This run uses the ASAP7 PDK with modified .lib files. The gates' delay, capacitance and power values were changed, so the results differ from those of the original ASAP7. The other PDK files (.lef, .gds, wire RC) are unchanged.

## config.mk

```make
export PLATFORM = asap7
export DESIGN_NAME = rvfi_csrw_sched
export DESIGN_NICKNAME = d
export VERILOG_FILES = /design/src/rtl/rvfi_sched_pkg.sv /design/src/rtl/rvfi_csr_match.sv /design/src/rtl/rvfi_csrw_sched.sv
export SDC_FILE = /design/constraint.sdc
export NUM_CORES = 1
export LEC_CHECK = 0
export ABC_AREA = 0
export BUFFER_PORTS_ARGS = -buffer_cell BUFx3_ASAP7_75t_R
export CELL_PAD_IN_SITES_DETAIL_PLACEMENT = 0
export CELL_PAD_IN_SITES_GLOBAL_PLACEMENT = 1
export CORE_MARGIN = 1
export CORE_UTILIZATION = 41
export CORNER = TC
export DETAILED_ROUTE_END_ITERATION = 10
export PLACE_DENSITY_LB_ADDON = 0.1
export SLEW_MARGIN = 20
export SYNTH_ARGS = -nofsm -noshare
export SYNTH_HDL_FRONTEND = slang
export SYNTH_SLANG_ARGS = --single-unit
export TC_NLDM_LIB_FILES = /design/modified/asap7sc7p5t_AO_RVT_TT_nldm_211120.lib /design/modified/asap7sc7p5t_INVBUF_RVT_TT_nldm_220122.lib /design/modified/asap7sc7p5t_OA_RVT_TT_nldm_211120.lib /design/modified/asap7sc7p5t_SIMPLE_RVT_TT_nldm_211120.lib /design/modified/asap7sc7p5t_SEQ_RVT_TT_nldm_220123.lib
```

## constraint.sdc

```tcl
# times in ps, capacitances in fF
create_clock -name clock -period 660 [get_ports clock]
set_input_delay 0 -clock clock [delete_from_list [all_inputs] [get_ports clock]]
set_output_delay 0 -clock clock [all_outputs]
set_load 2 [all_outputs]
```

## src/rtl/rvfi_sched_pkg.sv

```systemverilog
// Shared types and helpers for the RVFI CSR-write check sequencer.
// Holds the FSM state encoding, CSR/opcode constants and a retire popcount.
package rvfi_sched_pkg;

    typedef enum logic [2:0] {
        ST_IDLE,
        ST_SKIP,
        ST_ARMED,
        ST_CHECK,
        ST_DONE,
        ST_FAIL
    } state_t;

    localparam logic [11:0] CSR_NONE   = 12'hFFF;
    localparam logic [6:0]  OPC_SYSTEM = 7'b1110011;
    localparam int          MAX_NRET   = 64;

    function automatic logic [15:0] popcount(input logic [MAX_NRET-1:0] v);
        logic [15:0] n;
        n = '0;
        for (int i = 0; i < MAX_NRET; i++) begin
            n = n + 16'(v[i]);
        end
        return n;
    endfunction

endpackage

```

## src/rtl/rvfi_csr_match.sv

```systemverilog
// Per-channel CSR instruction decoder: flags a retired CSR op hitting a target index.
// Purely combinational, zero latency; no flow control.
module rvfi_csr_match
    import rvfi_sched_pkg::*;
#(
    parameter int ILEN = 32
) (
    input  logic [ILEN-1:0] insn,
    input  logic            valid,
    input  logic [11:0]     csr_maddr,
    input  logic [11:0]     csr_saddr,
    input  logic [11:0]     csr_uaddr,
    output logic            match
);

    logic [11:0] addr;
    logic        hi_zero;
    logic        unused_fields;

    assign addr          = insn[31:20];
    assign unused_fields = ^{insn[19:14], insn[11:7]};

    // Compressed/wide encodings must not alias onto a 32-bit CSR op.
    generate
        if (ILEN > 32) begin : g_wide
            assign hi_zero = ~|insn[ILEN-1:32];
        end else begin : g_narrow
            assign hi_zero = 1'b1;
        end
    endgenerate

    assign match = valid
                && (insn[6:0] == OPC_SYSTEM)
                && (insn[13:12] != 2'b00)
                && hi_zero
                && (addr != CSR_NONE)
                && ((addr == csr_maddr) || (addr == csr_saddr) || (addr == csr_uaddr));

endmodule

```

## src/rtl/rvfi_csrw_sched.sv

```systemverilog
// Sequencer that skips SKIP retirements, then strobes check for the first matching CSR op.
// Match at cycle t gives check at t+1 and done from t+2; no backpressure, inputs are never stalled.
module rvfi_csrw_sched
    import rvfi_sched_pkg::*;
#(
    parameter int NRET    = 1,
    parameter int ILEN    = 32,
    parameter int SKIP    = 0,
    parameter int TIMEOUT = 64
) (
    input  logic                                      clock,
    input  logic                                      resetn,
    input  logic                                      enable,
    input  logic [11:0]                               csr_maddr,
    input  logic [11:0]                               csr_saddr,
    input  logic [11:0]                               csr_uaddr,
    input  logic [NRET-1:0]                           rvfi_valid,
    input  logic [NRET*ILEN-1:0]                      rvfi_insn,
    input  logic [NRET*64-1:0]                        rvfi_order,
    output logic                                      check,
    output logic [((NRET > 1) ? $clog2(NRET) : 1)-1:0] check_chan,
    output logic [ILEN-1:0]                           check_insn,
    output logic [63:0]                               check_order,
    output logic                                      done,
    output logic                                      timeout,
    output logic [15:0]                               retired
);

    localparam int          CW       = (NRET > 1) ? $clog2(NRET) : 1;
    localparam int          TW       = (TIMEOUT > 1) ? $clog2(TIMEOUT) : 1;
    localparam logic [15:0] SKIP_W   = 16'(SKIP);
    localparam logic [TW-1:0] TMO_LAST = TW'(TIMEOUT - 1);

    state_t              state;
    state_t              state_nxt;
    logic [NRET-1:0]     hit;
    logic                any_hit;
    logic [CW-1:0]       hit_chan;
    logic [MAX_NRET-1:0] valid_ext;
    logic [16:0]         ret_sum;
    logic [15:0]         retired_nxt;
    logic [TW-1:0]       tmo_cnt;

    for (genvar k = 0; k < NRET; k++) begin : g_match
        rvfi_csr_match #(.ILEN(ILEN)) u_match (
            .insn      (rvfi_insn[k*ILEN +: ILEN]),
            .valid     (rvfi_valid[k]),
            .csr_maddr (csr_maddr),
            .csr_saddr (csr_saddr),
            .csr_uaddr (csr_uaddr),
            .match     (hit[k])
        );
    end

    assign any_hit = |hit;

    // Lowest channel wins: it retires first in program order.
    always_comb begin
        hit_chan = '0;
        for (int k = NRET - 1; k >= 0; k--) begin
            if (hit[k]) hit_chan = CW'(k);
        end
    end

    always_comb begin
        valid_ext             = '0;
        valid_ext[NRET-1:0]   = rvfi_valid;
        ret_sum               = {1'b0, retired} + {1'b0, popcount(valid_ext)};
        retired_nxt           = ret_sum[16] ? 16'hFFFF : ret_sum[15:0];
    end

    always_ff @(posedge clock) begin
        if (!resetn) state <= ST_IDLE;
        else         state <= state_nxt;
    end

    always_comb begin
        state_nxt = state;
        unique case (state)
            ST_IDLE:  if (enable) state_nxt = (SKIP == 0) ? ST_ARMED : ST_SKIP;
            ST_SKIP:  if (retired_nxt >= SKIP_W) state_nxt = ST_ARMED;
            ST_ARMED: begin
                // A match in the expiry cycle takes priority over giving up.
                if (any_hit)                   state_nxt = ST_CHECK;
                else if (tmo_cnt == TMO_LAST)  state_nxt = ST_FAIL;
            end
            ST_CHECK: state_nxt = ST_DONE;
            default:  state_nxt = state;
        endcase
    end

    always_ff @(posedge clock) begin
        if (!resetn) begin
            retired     <= '0;
            tmo_cnt     <= '0;
            check_chan  <= '0;
            check_insn  <= '0;
            check_order <= '0;
        end else begin
            if (state == ST_SKIP || state == ST_ARMED) retired <= retired_nxt;
            if (state == ST_ARMED && !any_hit)         tmo_cnt <= tmo_cnt + 1'b1;
            if (state == ST_ARMED && any_hit) begin
                check_chan  <= hit_chan;
                check_insn  <= rvfi_insn[hit_chan*ILEN +: ILEN];
                check_order <= rvfi_order[hit_chan*64 +: 64];
            end
        end
    end

    assign check   = (state == ST_CHECK);
    assign done    = (state == ST_DONE);
    assign timeout = (state == ST_FAIL);

endmodule

```

## asap7_excerpts/config.mk

```make
# Some lines of asap7/config.mk
# A value set with ?= is a default, which the design's own settings replace.
export DONT_USE_CELLS          = *x1p*_ASAP7* *xp*_ASAP7*
export DONT_USE_CELLS          += SDF* ICG*
export MIN_ROUTING_LAYER       ?= M2
export MIN_CLK_ROUTING_LAYER   ?= M4
export MAX_ROUTING_LAYER       ?= M7
```

## asap7_excerpts/tech.lef

```lef
# Some lines of asap7/lef/asap7_tech_1x_201209.lef
LAYER M1
  TYPE ROUTING ;
  DIRECTION VERTICAL ;
  PITCH 0.036 ;
  WIDTH 0.018 ;
END M1
LAYER M2
  TYPE ROUTING ;
  DIRECTION HORIZONTAL ;
  WIDTH 0.018 ;
  PITCH 0.045 0.036 ;
END M2
LAYER M3
  TYPE ROUTING ;
  DIRECTION VERTICAL ;
  PITCH 0.036 ;
  WIDTH 0.018 ;
END M3
LAYER M4
  TYPE ROUTING ;
  DIRECTION HORIZONTAL ;
  PITCH 0.048 ;
  WIDTH 0.024 ;
END M4
LAYER M5
  TYPE ROUTING ;
  DIRECTION VERTICAL ;
  PITCH 0.048 ;
  WIDTH 0.024 ;
END M5
LAYER M6
  TYPE ROUTING ;
  DIRECTION HORIZONTAL ;
  PITCH 0.064 ;
  WIDTH 0.032 ;
END M6
LAYER M7
  TYPE ROUTING ;
  DIRECTION VERTICAL ;
  PITCH 0.064 ;
  WIDTH 0.032 ;
  TYPE ROUTING ;
  DIRECTION VERTICAL ;
END M7
# Some lines of asap7/lef/asap7sc7p5t_28_R_1x_220121a.lef
SITE asap7sc7p5t
  CLASS CORE ;
  SIZE 0.054 BY 0.270 ;
END asap7sc7p5t
```

## asap7_excerpts/setRC.tcl

```tcl
# Some lines of asap7/setRC.tcl
# kohm/um and fF/um, for estimates until the routed wires are extracted.
set_layer_rc -layer M2 -resistance 4.62311E-02 -capacitance 1.84542E-01
set_layer_rc -layer M3 -resistance 3.63251E-02 -capacitance 1.53955E-01
set_layer_rc -layer M4 -resistance 2.03083E-02 -capacitance 1.89434E-01
set_layer_rc -layer M5 -resistance 1.93005E-02 -capacitance 1.71593E-01
set_layer_rc -layer M6 -resistance 1.18619E-02 -capacitance 1.76146E-01
set_layer_rc -layer M7 -resistance 1.25311E-02 -capacitance 1.47030E-01
set_wire_rc -signal -resistance 3.23151E-02 -capacitance 1.73323E-01
set_wire_rc -clock -resistance 5.13971E-02 -capacitance 1.44549E-01
```

## asap7_excerpts/modified/cells.lib

```liberty
/* modified .lib (not the original values) */
/* An excerpt, not the whole library; the values are the modified ones that the flow read. It holds,
   for a selection of cell families, the type with the most instances after synthesis. It also
   covers part of the worst setup path after layout. Delay tables are given for some arcs of that
   path, cut to the rows and columns near its slews and loads. Of an arc's conditions, only those
   that set its delay on the path are kept. The other tables are samples, cut to their first index
   points. All files have the units and conditions of the first. Other cells, attributes and tables
   are omitted. */
/* /design/modified/asap7sc7p5t_AO_RVT_TT_nldm_211120.lib (modified) */
library (asap7sc7p5t_AO_RVT_TT_nldm_211120) {
  delay_model : table_lookup;
  capacitive_load_unit (1,ff);
  leakage_power_unit : "1pW";
  time_unit : "1ps";
  voltage_unit : "1V";
  nom_voltage : 0.7;
  lu_table_template (delay_template_7x7_x1) {
    variable_1 : input_net_transition;
    variable_2 : total_output_net_capacitance;
  }
  cell (AO21x1_ASAP7_75t_R) {
    area : 0.08748;
    leakage_power () {
      value : 87.3598;
    }
    pin (Y) {
      direction : output;
      function : "(A1 * A2) + (B)";
      timing () {
        related_pin : "A1";
        timing_sense : positive_unate;
        timing_type : combinational;
        cell_rise (delay_template_7x7_x1) {
          index_1 ("5, 10, 20");
          index_2 ("0.72, 1.44, 2.88");
          values ( \
            "19.0162, 22.7486, 29.5307", \
            "20.2798, 24.0104, 30.7863", \
            "22.6008, 26.3353, 33.125" \
          );
        }
      }
    }
    pin (A1) {
      direction : input;
      capacitance : 0.67835;
      rise_capacitance : 0.67835;
      fall_capacitance : 0.667924;
    }
    pin (A2) {
      direction : input;
      capacitance : 0.695424;
      rise_capacitance : 0.695424;
      fall_capacitance : 0.694924;
    }
    pin (B) {
      direction : input;
      capacitance : 0.696299;
      rise_capacitance : 0.688702;
      fall_capacitance : 0.696299;
    }
  }
}
/* /design/modified/asap7sc7p5t_INVBUF_RVT_TT_nldm_220122.lib (modified) */
library (asap7sc7p5t_INVBUF_RVT_TT_nldm_211120) {
  lu_table_template (delay_template_7x7_x1) {
    variable_1 : input_net_transition;
    variable_2 : total_output_net_capacitance;
  }
  power_lut_template (power_template_7x7_x1) {
    variable_1 : input_transition_time;
    variable_2 : total_output_net_capacitance;
  }
  cell (BUFx2_ASAP7_75t_R) {
    area : 0.0729;
    leakage_power () {
      value : 73.67;
    }
    pin (Y) {
      direction : output;
      function : "A";
      timing () {
        related_pin : "A";
        timing_sense : positive_unate;
        timing_type : combinational;
        cell_rise (delay_template_7x7_x1) {
          index_1 ("5, 10");
          index_2 ("1.44, 2.88");
          values ( \
            "20.0527, 23.9788", \
            "22.1577, 26.0013" \
          );
        }
      }
      internal_power () {
        related_pin : "A";
        rise_power (power_template_7x7_x1) {
          index_1 ("5, 10");
          index_2 ("1.44, 2.88");
          values ( \
            "0.126869, 0.132936", \
            "0.124208, 0.129771" \
          );
        }
      }
    }
    pin (A) {
      direction : input;
      capacitance : 0.518251;
      rise_capacitance : 0.518251;
      fall_capacitance : 0.518203;
    }
  }
  cell (INVx1_ASAP7_75t_R) {
    area : 0.04374;
    leakage_power () {
      value : 31.7185;
    }
    pin (Y) {
      direction : output;
      function : "!A";
      timing () {
        related_pin : "A";
        timing_sense : negative_unate;
        timing_type : combinational;
        cell_rise (delay_template_7x7_x1) {
          index_1 ("5, 10");
          index_2 ("0.72, 1.44, 2.88");
          values ( \
            "8.08137, 11.5143, 18.2233", \
            "10.1783, 13.5906, 20.2561" \
          );
        }
      }
    }
    pin (A) {
      direction : input;
      capacitance : 0.557935;
      rise_capacitance : 0.557935;
      fall_capacitance : 0.557682;
    }
  }
}
/* /design/modified/asap7sc7p5t_OA_RVT_TT_nldm_211120.lib (modified) */
library (asap7sc7p5t_OA_RVT_TT_nldm_211120) {
  lu_table_template (delay_template_7x7_x1) {
    variable_1 : input_net_transition;
    variable_2 : total_output_net_capacitance;
  }
  power_lut_template (power_template_7x7_x1) {
    variable_1 : input_transition_time;
    variable_2 : total_output_net_capacitance;
  }
  cell (OA211x2_ASAP7_75t_R) {
    area : 0.11664;
    leakage_power () {
      value : 158.446;
    }
    pin (Y) {
      direction : output;
      function : "(A1 * B * C) + (A2 * B * C)";
      internal_power () {
        related_pin : "C";
        when : "(!A1 * A2 * B)";
        rise_power (power_template_7x7_x1) {
          index_1 ("5, 10, 20");
          index_2 ("1.44, 2.88");
          values ( \
            "0.193398, 0.199751", \
            "0.191372, 0.197868", \
            "0.18993, 0.195927" \
          );
        }
      }
    }
    pin (A1) {
      direction : input;
      capacitance : 0.458806;
      rise_capacitance : 0.454136;
      fall_capacitance : 0.458806;
    }
    pin (A2) {
      direction : input;
      capacitance : 0.485894;
      rise_capacitance : 0.485652;
      fall_capacitance : 0.485894;
    }
    pin (B) {
      direction : input;
      capacitance : 0.370183;
      rise_capacitance : 0.370183;
      fall_capacitance : 0.364296;
    }
    pin (C) {
      direction : input;
      capacitance : 0.380187;
      rise_capacitance : 0.380187;
      fall_capacitance : 0.372105;
    }
  }
  cell (OA21x2_ASAP7_75t_R) {
    area : 0.10206;
    pin (Y) {
      direction : output;
      function : "(A1 * B) + (A2 * B)";
      timing () {
        related_pin : "A1";
        timing_sense : positive_unate;
        timing_type : combinational;
        cell_rise (delay_template_7x7_x1) {
          index_1 ("20, 40, 80");
          index_2 ("1.44, 2.88");
          values ( \
            "27.921, 31.8301", \
            "33.9344, 37.928", \
            "42.2191, 46.3201" \
          );
        }
      }
    }
    pin (A1) {
      direction : input;
      capacitance : 0.521403;
      rise_capacitance : 0.514316;
      fall_capacitance : 0.521403;
    }
    pin (A2) {
      direction : input;
      capacitance : 0.549798;
      rise_capacitance : 0.548889;
      fall_capacitance : 0.549798;
    }
    pin (B) {
      direction : input;
      capacitance : 0.538295;
      rise_capacitance : 0.538295;
      fall_capacitance : 0.531204;
    }
  }
}
/* /design/modified/asap7sc7p5t_SIMPLE_RVT_TT_nldm_211120.lib (modified) */
library (asap7sc7p5t_SIMPLE_RVT_TT_nldm_211120) {
  lu_table_template (delay_template_7x7_x1) {
    variable_1 : input_net_transition;
    variable_2 : total_output_net_capacitance;
  }
  cell (AND4x1_ASAP7_75t_R) {
    area : 0.10206;
    leakage_power () {
      value : 103.183;
    }
    pin (Y) {
      direction : output;
      function : "(A * B * C * D)";
      timing () {
        related_pin : "A";
        timing_sense : positive_unate;
        timing_type : combinational;
        cell_rise (delay_template_7x7_x1) {
          index_1 ("5, 10");
          index_2 ("0.72, 1.44, 2.88");
          values ( \
            "43.8509, 50.7193, 62.3421", \
            "45.7303, 52.6575, 64.1947" \
          );
        }
      }
    }
    pin (A) {
      direction : input;
      capacitance : 0.737329;
      rise_capacitance : 0.735894;
      fall_capacitance : 0.737329;
    }
    pin (B) {
      direction : input;
      capacitance : 0.685126;
      rise_capacitance : 0.685126;
      fall_capacitance : 0.67105;
    }
    pin (C) {
      direction : input;
      capacitance : 0.681137;
      rise_capacitance : 0.681137;
      fall_capacitance : 0.664752;
    }
    pin (D) {
      direction : input;
      capacitance : 0.704046;
      rise_capacitance : 0.704046;
      fall_capacitance : 0.687954;
    }
  }
  cell (NAND2x1_ASAP7_75t_R) {
    area : 0.08748;
    leakage_power () {
      value : 46.5301;
    }
    pin (Y) {
      direction : output;
      function : "(!A) + (!B)";
      timing () {
        related_pin : "A";
        timing_sense : negative_unate;
        timing_type : combinational;
        cell_rise (delay_template_7x7_x1) {
          index_1 ("5, 10");
          index_2 ("0.72, 1.44, 2.88");
          values ( \
            "11.6224, 14.9423, 21.4175", \
            "13.5436, 16.9725, 23.4261" \
          );
        }
      }
    }
    pin (A) {
      direction : input;
      capacitance : 0.841656;
      rise_capacitance : 0.841656;
      fall_capacitance : 0.810875;
    }
    pin (B) {
      direction : input;
      capacitance : 0.841781;
      rise_capacitance : 0.840517;
      fall_capacitance : 0.841781;
    }
  }
  cell (NOR2x1_ASAP7_75t_R) {
    area : 0.08748;
    leakage_power () {
      value : 57.444;
    }
    pin (Y) {
      direction : output;
      function : "(!A * !B)";
      timing () {
        related_pin : "A";
        timing_sense : negative_unate;
        timing_type : combinational;
        cell_rise (delay_template_7x7_x1) {
          index_1 ("40, 80, 160");
          index_2 ("5.76, 11.52, 23.04");
          values ( \
            "40.6688, 64.0764, 110.548", \
            "50.2916, 75.222, 121.669", \
            "64.1918, 94.1599, 144.144" \
          );
        }
      }
    }
    pin (A) {
      direction : input;
      capacitance : 0.921251;
      rise_capacitance : 0.886644;
      fall_capacitance : 0.921251;
    }
    pin (B) {
      direction : input;
      capacitance : 0.935806;
      rise_capacitance : 0.935806;
      fall_capacitance : 0.933533;
    }
  }
  cell (OR3x1_ASAP7_75t_R) {
    area : 0.08748;
    leakage_power () {
      value : 75.0777;
    }
    pin (Y) {
      direction : output;
      function : "(A) + (B) + (C)";
    }
    pin (A) {
      direction : input;
      capacitance : 0.567849;
      rise_capacitance : 0.567849;
      fall_capacitance : 0.565836;
    }
    pin (B) {
      direction : input;
      capacitance : 0.53094;
      rise_capacitance : 0.520073;
      fall_capacitance : 0.53094;
    }
    pin (C) {
      direction : input;
      capacitance : 0.531214;
      rise_capacitance : 0.519334;
      fall_capacitance : 0.531214;
    }
  }
  cell (OR4x1_ASAP7_75t_R) {
    area : 0.10206;
    pin (Y) {
      direction : output;
      function : "(A) + (B) + (C) + (D)";
      timing () {
        related_pin : "D";
        timing_sense : positive_unate;
        timing_type : combinational;
        cell_fall (delay_template_7x7_x1) {
          index_1 ("10, 20, 40");
          index_2 ("2.88, 5.76");
          values ( \
            "72.9945, 89.6834", \
            "75.8402, 92.5186", \
            "80.9242, 97.5975" \
          );
        }
      }
    }
    pin (A) {
      direction : input;
      capacitance : 0.572328;
      rise_capacitance : 0.572328;
      fall_capacitance : 0.568798;
    }
    pin (B) {
      direction : input;
      capacitance : 0.529781;
      rise_capacitance : 0.519431;
      fall_capacitance : 0.529781;
    }
    pin (C) {
      direction : input;
      capacitance : 0.525866;
      rise_capacitance : 0.515548;
      fall_capacitance : 0.525866;
    }
    pin (D) {
      direction : input;
      capacitance : 0.544543;
      rise_capacitance : 0.5326;
      fall_capacitance : 0.544543;
    }
  }
  cell (OR5x1_ASAP7_75t_R) {
    area : 0.11664;
    pin (Y) {
      direction : output;
      function : "(A) + (B) + (C) + (D) + (E)";
      timing () {
        related_pin : "D";
        timing_sense : positive_unate;
        timing_type : combinational;
        cell_fall (delay_template_7x7_x1) {
          index_1 ("40, 80, 160");
          index_2 ("1.44, 2.88");
          values ( \
            "84.462, 95.4208", \
            "92.8819, 104.095", \
            "104.931, 116.517" \
          );
        }
      }
    }
    pin (A) {
      direction : input;
      capacitance : 0.495995;
      rise_capacitance : 0.495995;
      fall_capacitance : 0.494685;
    }
    pin (B) {
      direction : input;
      capacitance : 0.45088;
      rise_capacitance : 0.43983;
      fall_capacitance : 0.45088;
    }
    pin (C) {
      direction : input;
      capacitance : 0.449286;
      rise_capacitance : 0.437918;
      fall_capacitance : 0.449286;
    }
    pin (D) {
      direction : input;
      capacitance : 0.449891;
      rise_capacitance : 0.438759;
      fall_capacitance : 0.449891;
    }
    pin (E) {
      direction : input;
      capacitance : 0.485706;
      rise_capacitance : 0.473769;
      fall_capacitance : 0.485706;
    }
  }
  cell (TIELOx1_ASAP7_75t_R) {
    area : 0.04374;
    leakage_power () {
      value : 0.92713;
    }
    pin (L) {
      direction : output;
      function : "0";
    }
  }
  cell (XNOR2x1_ASAP7_75t_R) {
    area : 0.17496;
    pin (Y) {
      direction : output;
      function : "(A * B) + (!A * !B)";
      timing () {
        related_pin : "A";
        timing_sense : positive_unate;
        timing_type : combinational;
        when : "B";
        cell_fall (delay_template_7x7_x1) {
          index_1 ("40, 80");
          index_2 ("0.72, 1.44");
          values ( \
            "25.7431, 27.8368", \
            "32.487, 34.7816" \
          );
        }
      }
    }
    pin (A) {
      direction : input;
      capacitance : 1.59554;
      rise_capacitance : 1.56068;
      fall_capacitance : 1.59554;
    }
    pin (B) {
      direction : input;
      capacitance : 1.59217;
      rise_capacitance : 1.58071;
      fall_capacitance : 1.59217;
    }
  }
  cell (XNOR2x2_ASAP7_75t_R) {
    area : 0.16038;
    leakage_power () {
      value : 227.076;
    }
    pin (Y) {
      direction : output;
      function : "(A * B) + (!A * !B)";
    }
    pin (A) {
      direction : input;
      capacitance : 1.02129;
      rise_capacitance : 1.01681;
      fall_capacitance : 1.02129;
    }
    pin (B) {
      direction : input;
      capacitance : 0.987365;
      rise_capacitance : 0.987365;
      fall_capacitance : 0.877559;
    }
  }
}
/* /design/modified/asap7sc7p5t_SEQ_RVT_TT_nldm_220123.lib (modified) */
library (asap7sc7p5t_SEQ_RVT_TT_nldm_220123) {
  lu_table_template (delay_template_7x7) {
    variable_1 : input_net_transition;
    variable_2 : total_output_net_capacitance;
  }
  power_lut_template (passive_power_template_7x1) {
    variable_1 : input_transition_time;
  }
  cell (DFFHQNx1_ASAP7_75t_R) {
    area : 0.2916;
    leakage_power () {
      value : 147.032;
    }
    pin (QN) {
      direction : output;
      function : "IQN";
      timing () {
        related_pin : "CLK";
        timing_sense : non_unate;
        timing_type : rising_edge;
        cell_fall (delay_template_7x7) {
          index_1 ("10, 20");
          index_2 ("5.76, 11.52");
          values ( \
            "71.6476, 91.8616", \
            "74.8564, 95.0774" \
          );
        }
      }
    }
    pin (CLK) {
      direction : input;
      capacitance : 0.583925;
      rise_capacitance : 0.583594;
      fall_capacitance : 0.583925;
      internal_power () {
        when : "(!D * !QN)";
        fall_power (passive_power_template_7x1) {
          index_1 ("5, 10, 20");
          values ( \
            "0.407424, 0.404988, 0.400799" \
          );
        }
      }
    }
    pin (D) {
      direction : input;
      capacitance : 0.687351;
      rise_capacitance : 0.687351;
      fall_capacitance : 0.683518;
    }
    ff (IQN,IQNN) {
      clocked_on : "CLK";
      next_state : "!D";
    }
  }
}
```

# results with the modified .lib
Word-level counts from Yosys, hierarchy flattened
Cells that the tools add are included.

cells by class
  add/subtract/negate cells = 2
  equal/unequal tests = 13
  mux-type cells = 5
  reductions and logical operators = 14

operators by type and width
  cell                  count
  $eq 12x12->1          3
  $add 16x1->17         1
  $mux 16               1
  $ne 12x12->1 const B  1
  $pmux 3 s4            1
  $mux 3                3
  $eq 7x7->1 const B    1
  $add 6x1->6 const B   1
  $eq 3x2->1 const B    2
  $eq 3x3->1 const B    2
  $eq 6x6->1 const B    1
  $logic_and 1x1->1     6
  $reduce_bool 4->1     1
  $eq 3x1->1 const B    1
  $logic_not 3->1       1
  $logic_or 1x1->1      3
  $ne 3x3->1 const B    1
  $reduce_and 3->1      1
  $ne 2x2->1 const B    1
  $reduce_bool 2->1     1
  $logic_not 1->1       1

storage, ports and cells
  register bits = 121
  input bits = 136
  output and inout port bits = 116

Longest topological paths before layout
  depth after elaboration = 7
  depth in mapped cells = 9
  mapped depth without buffers = 6

Modules after synthesis
A second synthesis with hierarchy kept.

unflattened totals
  cell total of the unflattened synthesis = 726
  area, all modules = 88.544 sq um

modules (own cells, without submodules)
  module           times used  cells each  area an instance (sq um)  seq. area each (sq um)
  rvfi_csrw_sched  1           668         80.452                    35.284
  rvfi_csr_match   1           58          8.092                     0.000

Worst setup path before layout
No wires, ideal clock.

  kind = register to register
  start point = register state[1]
  end point = register retired[1]
  setup time = 19.7 ps
  arrival time = 447.5 ps
  required time = 640.3 ps
  path slack = 192.9 ps
  stages on the path, launching flop included = 8
  path through = DFFHQNx1 XNOR2x1 OR4x1 OR5x1 OR5x1 NOR2x1 BUFx2 OA21x2

on the way
  cells in the longest elaborated chain, start to end = 2
  elaborated cells on any way between the ends = 3
  classes of those cells = eq/ne (2); reduce/logical (1)

RTL lines
  what                                             RTL line                text
  from (decl)                                      rvfi_csrw_sched.sv:34   state_t state;
  from (signal assigned)                           rvfi_csrw_sched.sv:74   else state <= state_nxt;
  $eq 3x1->1 / $eq 3x2->1 (equally long branches)  rvfi_csrw_sched.sv:100  if (state == ST_SKIP || state == ST_ARMED) retired <= retired_nxt;
  $logic_or 1x1->1 *                               rvfi_csrw_sched.sv:100
  to (signal assigned)                             rvfi_csrw_sched.sv:100
  to (decl)                                        rvfi_csrw_sched.sv:26   output logic [15:0] retired

Every way passes the cells marked *; elsewhere a longest branch is shown, timed or not.
A chain may end at the register's enable or synchronous reset.

Final worst setup path
Same ends and word-level chain as after synthesis.

Use of the excerpt's cells after synthesis
cells by type
  library cell                   count  area (sq um)
  BUFx2                          138    10.060
  DFFHQNx1                       121    35.284
  INVx1                          119    5.205
  OA211x2                        94     10.964
  AO21x1                         90     7.873
  XNOR2x2                        46     7.377
  OA21x2                         21     2.143
  OR3x1                          15     1.312
  AND4x1                         13     1.327
  NOR2x1                         7      0.612
  OR5x1                          5      0.583
  OR4x1                          5      0.510
  NAND2x1                        5      0.437
  XNOR2x1                        1      0.175
  TIELOx1                        1      0.044
  types not in the excerpt (13)  41     4.403
  all cells                      722    88.311

Worst setup path after layout, arc by arc
With extracted wires. A load is pins plus wire; the timer also models wire resistance, so a delay can differ from the table's value at that load.

start of the path
  kind = register to register
  launch clock arrival = 96.6 ps

arcs
  library cell  timing arc  transitions  input wire delay (ps)  slew at the input (ps)  fanout  load capacitance (fF)  arc delay (ps)  arrival at the output (ps)
  DFFHQNx1      CLK->QN     rise->fall   0.0                    17.7                    7       5.88                   74.2            170.8
  XNOR2x1       A->Y        fall->fall   0.9                    54.6                    2       1.38                   30.1            201.8
  OR4x1         D->Y        fall->fall   0.1                    19.5                    6       4.14                   82.8            284.7
  OR5x1         E->Y        fall->fall   0.4                    58.4                    4       3.41                   102.4           387.4
  OR5x1         D->Y        fall->fall   0.4                    55.0                    3       2.43                   95.1            482.9
  NOR2x1        A->Y        fall->rise   0.2                    44.4                    11      7.64                   48.5            531.6
  OA21x2        A1->Y       rise->rise   2.2                    78.8                    1       0.93                   40.5            574.3

end of the path
  arrival time = 574.4 ps
  required time = 742.8 ps
  path slack = 168.4 ps

# results with the modified .lib
==> metrics.md <==
| Metric | Value |
|---|---|
| Crit-path cells | `XNOR2x1 > OR4x1 > OR5x1 > OR5x1 > NOR2x1 > OA21x2` |
| Synth Flop Type | `DFFHQNx1` |
| Final min period | `492 ps` |
| Wl on M2 | `874 um` |
| Warnings from Yosys | `1` |
| Final Cell Area | `135 um2` |
| Clock Path Buffers | `2` |
| Sequential element share of the synthesized area | `40.0%` |
| Largest cells by area after synthesis | `DFFHQNx1 (40%), OA211x2 (12%), BUFx2 (11%)` |
| Post-detail-place hpwl | `1500 um` |
| Synth-to-Final Area Change | `52.5%` |
| Vias | `8,108` |
| Worst-path fanout max | `11` |
| Switching Fraction | `33.8%` |
| Post-layout util | `63.1%` |
| Synth Cell Area | `88.3 um2` |
| Post-route ant nets | `0` |
| Final slew viol count | `0` |
| # fillers | `1,105` |
| Reg power frac | `35.8%` |
| CP peak stage delay | `102 ps` |
| RSZ-0062 raised after global routing | `false` |
| Peak Freq | `2030 MHz` |
| Router iterations before antenna repair | `3` |
| Clock Latency Late Sink | `98 ps` |
| Initial Utilization | `41.4%` |
| NumNets Final | `1,337` |
| #FFs+latches synth | `121` |
| First-pass GRT wire length | `3540 um` |
| Worst Path Arrival | `574 ps` |
| Syn avg cell area | `0.122 um2` |
| Die area | `278 um2` |
| Internal | `0.292 mW` |
| Largest net degree at the start of global routing | `92` |
| I/O Buffers | `250` |
| Share of the synthesized area in the top cell type | `40.0%` |
| Wire length on M3 | `1180 um` |
| Via-to-Cell Ratio | `6.13` |
| Switching power | `0.149 mW` |
| Period utilisation layout | `74.5%` |
| Hold Path Class | `primary input to flop` |
| Comb pwr share | `17.6%` |
| Cell variety after synth | `28` |
| CTS root buf | `BUFx4` |
| Max IR drop VDD | `1.63 mV` |
| CP Class | `flop to flop` |
| Synth cell count leaders | `BUFx2 (138), DFFHQNx1 (121), INVx1 (119)` |
| Top-count cell post-synth | `BUFx2` |
| Row cnt | `54` |
| Clk_skew | `6.68 ps` |
| Worst R2R Setup Slack | `168 ps` |
| Failing checks | `hold timing` |
| CTS clk-pin slew, worst paths | `18 ps` |
| Setup TNS | `0 ps` |
| Congestion Overflow GR | `0` |
| Clock sink count | `121` |
| CTS Buf Count | `17` |
| Max stage delay cell, worst path | `OR5x1` |
| Initial DRC Count | `169` |
| CTS H-tree depth | `4` |
| Average wire per cell in the routed design | `1.85 um` |
| I/O pin count | `252` |
| Share of cells above drive strength 1 | `66.1%` |
| Critical Path End Type | `flop` |
| Postcts setup bufs | `0` |
| Final wirelength | `2440 um` |
| Synthesized Nets | `858` |
| Worst hold slack | `-1.29 ps` |
| Final Hold Viols | `1` |
| Ant. Diodes | `0` |
| Syn Inst Count | `722` |
| WP data required | `743 ps` |
| Die span in y | `16.7 um` |
| CP Launch Type | `flop` |
| Area leader, netlist | `DFFHQNx1` |
| MaxCap Viol Count | `0` |
| Vias in the first global route | `7,464` |
| Clock network power share | `46.6%` |
| Top Family by Delay on Critical Path | `simple AND/OR/NAND/NOR gates` |
| Dpl cell area | `104 um2` |
| Pleak | `101 nW` |
| Slew @ Worst Pin | `266 ps` |
| GRT Total Usage | `9.69%` |
| Placer congestion estimate | `0.529` |
| Cell repeated most along the worst path | `OR5x1` |
| Asr flop ratio synth | `0%` |
| CP Buf/Inv Count | `0` |
| Worst relative slew slack | `16.9%` |
| Core Area | `213 um2` |
| Final setup fails | `0` |
| Highest routed layer | `M5` |
| Tot Pwr | `0.442 mW` |
| Status | `complete, but fails checks` |
| PD cells | `3280 nW/um2` |
| CTS tree | `done` |
| Chip width | `16.7 um` |
| M4 wire length | `265 um` |
| Remaining DRCs | `0` |
[kinds of logic (layout without fill, tap and decap cells)]
family	Yosys count	after routing	synth area share, %
AO/OA/AOI/OAI	219	219	25.9
XOR/XNOR	47	47	8.55
buffers and inverters	258	750	17.4
flip-flops	121	121	40.0
other	1	1	0.0495
AND/OR/NAND/NOR	76	76	8.21
[placed cells by master (no fill, tap or decap), types with 4 or more instances in the layout]
cell type     count
OR5x1             5
BUFx10           16
BUFx3           251
INVx1           122
AND4x1           13
NOR2x1            7
OA211x2          94
OR2x2             6
CKINVDCx5p33      4
BUFx2           344
OAI21x1           9
AO21x1           90
XNOR2x2          46
OA21x2           21
OR4x1             5
AND3x1           13
OR3x1            15
NAND2x1           5
DFFHQNx1        121
[flip-flops by register name, summed over array words and instances (netlist names)]
signal,cells
state,3
tmo_cnt,6
check_order,64
check_insn,32
retired,16
[routing by layer]
| metal | track usage (%) | up-vias |
|---|---|---|
| M7 | 0 | - |
| M4 | 4.92 | 140 |
| M6 | 0 | 0 |
| M1 | - | 3278 |
| M3 | 18.7 | 503 |
| M2 | 20.3 | 4187 |
| M5 | 3.69 | 0 |
[worst register-to-register path, stage delays in order, from the launching register on]
cell and delay [ps]:
DFFHQNx1 74, XNOR2x1 31, OR4x1 83, OR5x1 103
OR5x1 96, NOR2x1 49, OA21x2 43
[what timing repair did]
item / CTS / global route
setup endpoints to repair: 0 / 0
hold endpoints to repair: 98 / 90
hold buffers: 198 / 146
gates resized for setup: 0 / 0
[path summary, 6_finish.rpt]
kind	start	to	cells after the start
min	resetn	tmo_cnt[0]	3
min reg2reg	tmo_cnt[0]	tmo_cnt[0]	1
max reg2reg	state[1]	retired[1]	6
max	state[1]	retired[1]	6
[metrics by stage]
step                setup slack, ps  instances
finish                          168       1322
global route                    149       1322
CTS                             167       1176
detailed placement              167        946
global placement                171        946
floorplan                       193        722
[power by group through the flow]
stage / Clock (mW) / Sequential (mW) / Combinational, mW
floorplan: 0 / 0.164 / 0.0379
global placement: 0 / 0.164 / 0.0566
detailed placement: 0 / 0.164 / 0.0572
CTS: 0.207 / 0.158 / 0.0679
global route: 0.216 / 0.158 / 0.0819
finish: 0.206 / 0.158 / 0.0778
[cell type report]
cell class | instances | area (um2) | share of cell area [%]
Clock buffer | 19 | 3.83 | 2.85
Tap cell | 108 | 3.15 | 2.34
Clock inverter | 13 | 1.98 | 1.47
Multi-Input combinational cell | 342 | 37.7 | 28.0
Timing Repair Buffer | 598 | 47.5 | 35.2
Tie cell | 1 | 0.0437 | 0.0325
Inverter | 120 | 5.26 | 3.91
Sequential cell | 121 | 35.3 | 26.2
Note: power is estimated with default switching activity, not from simulation.
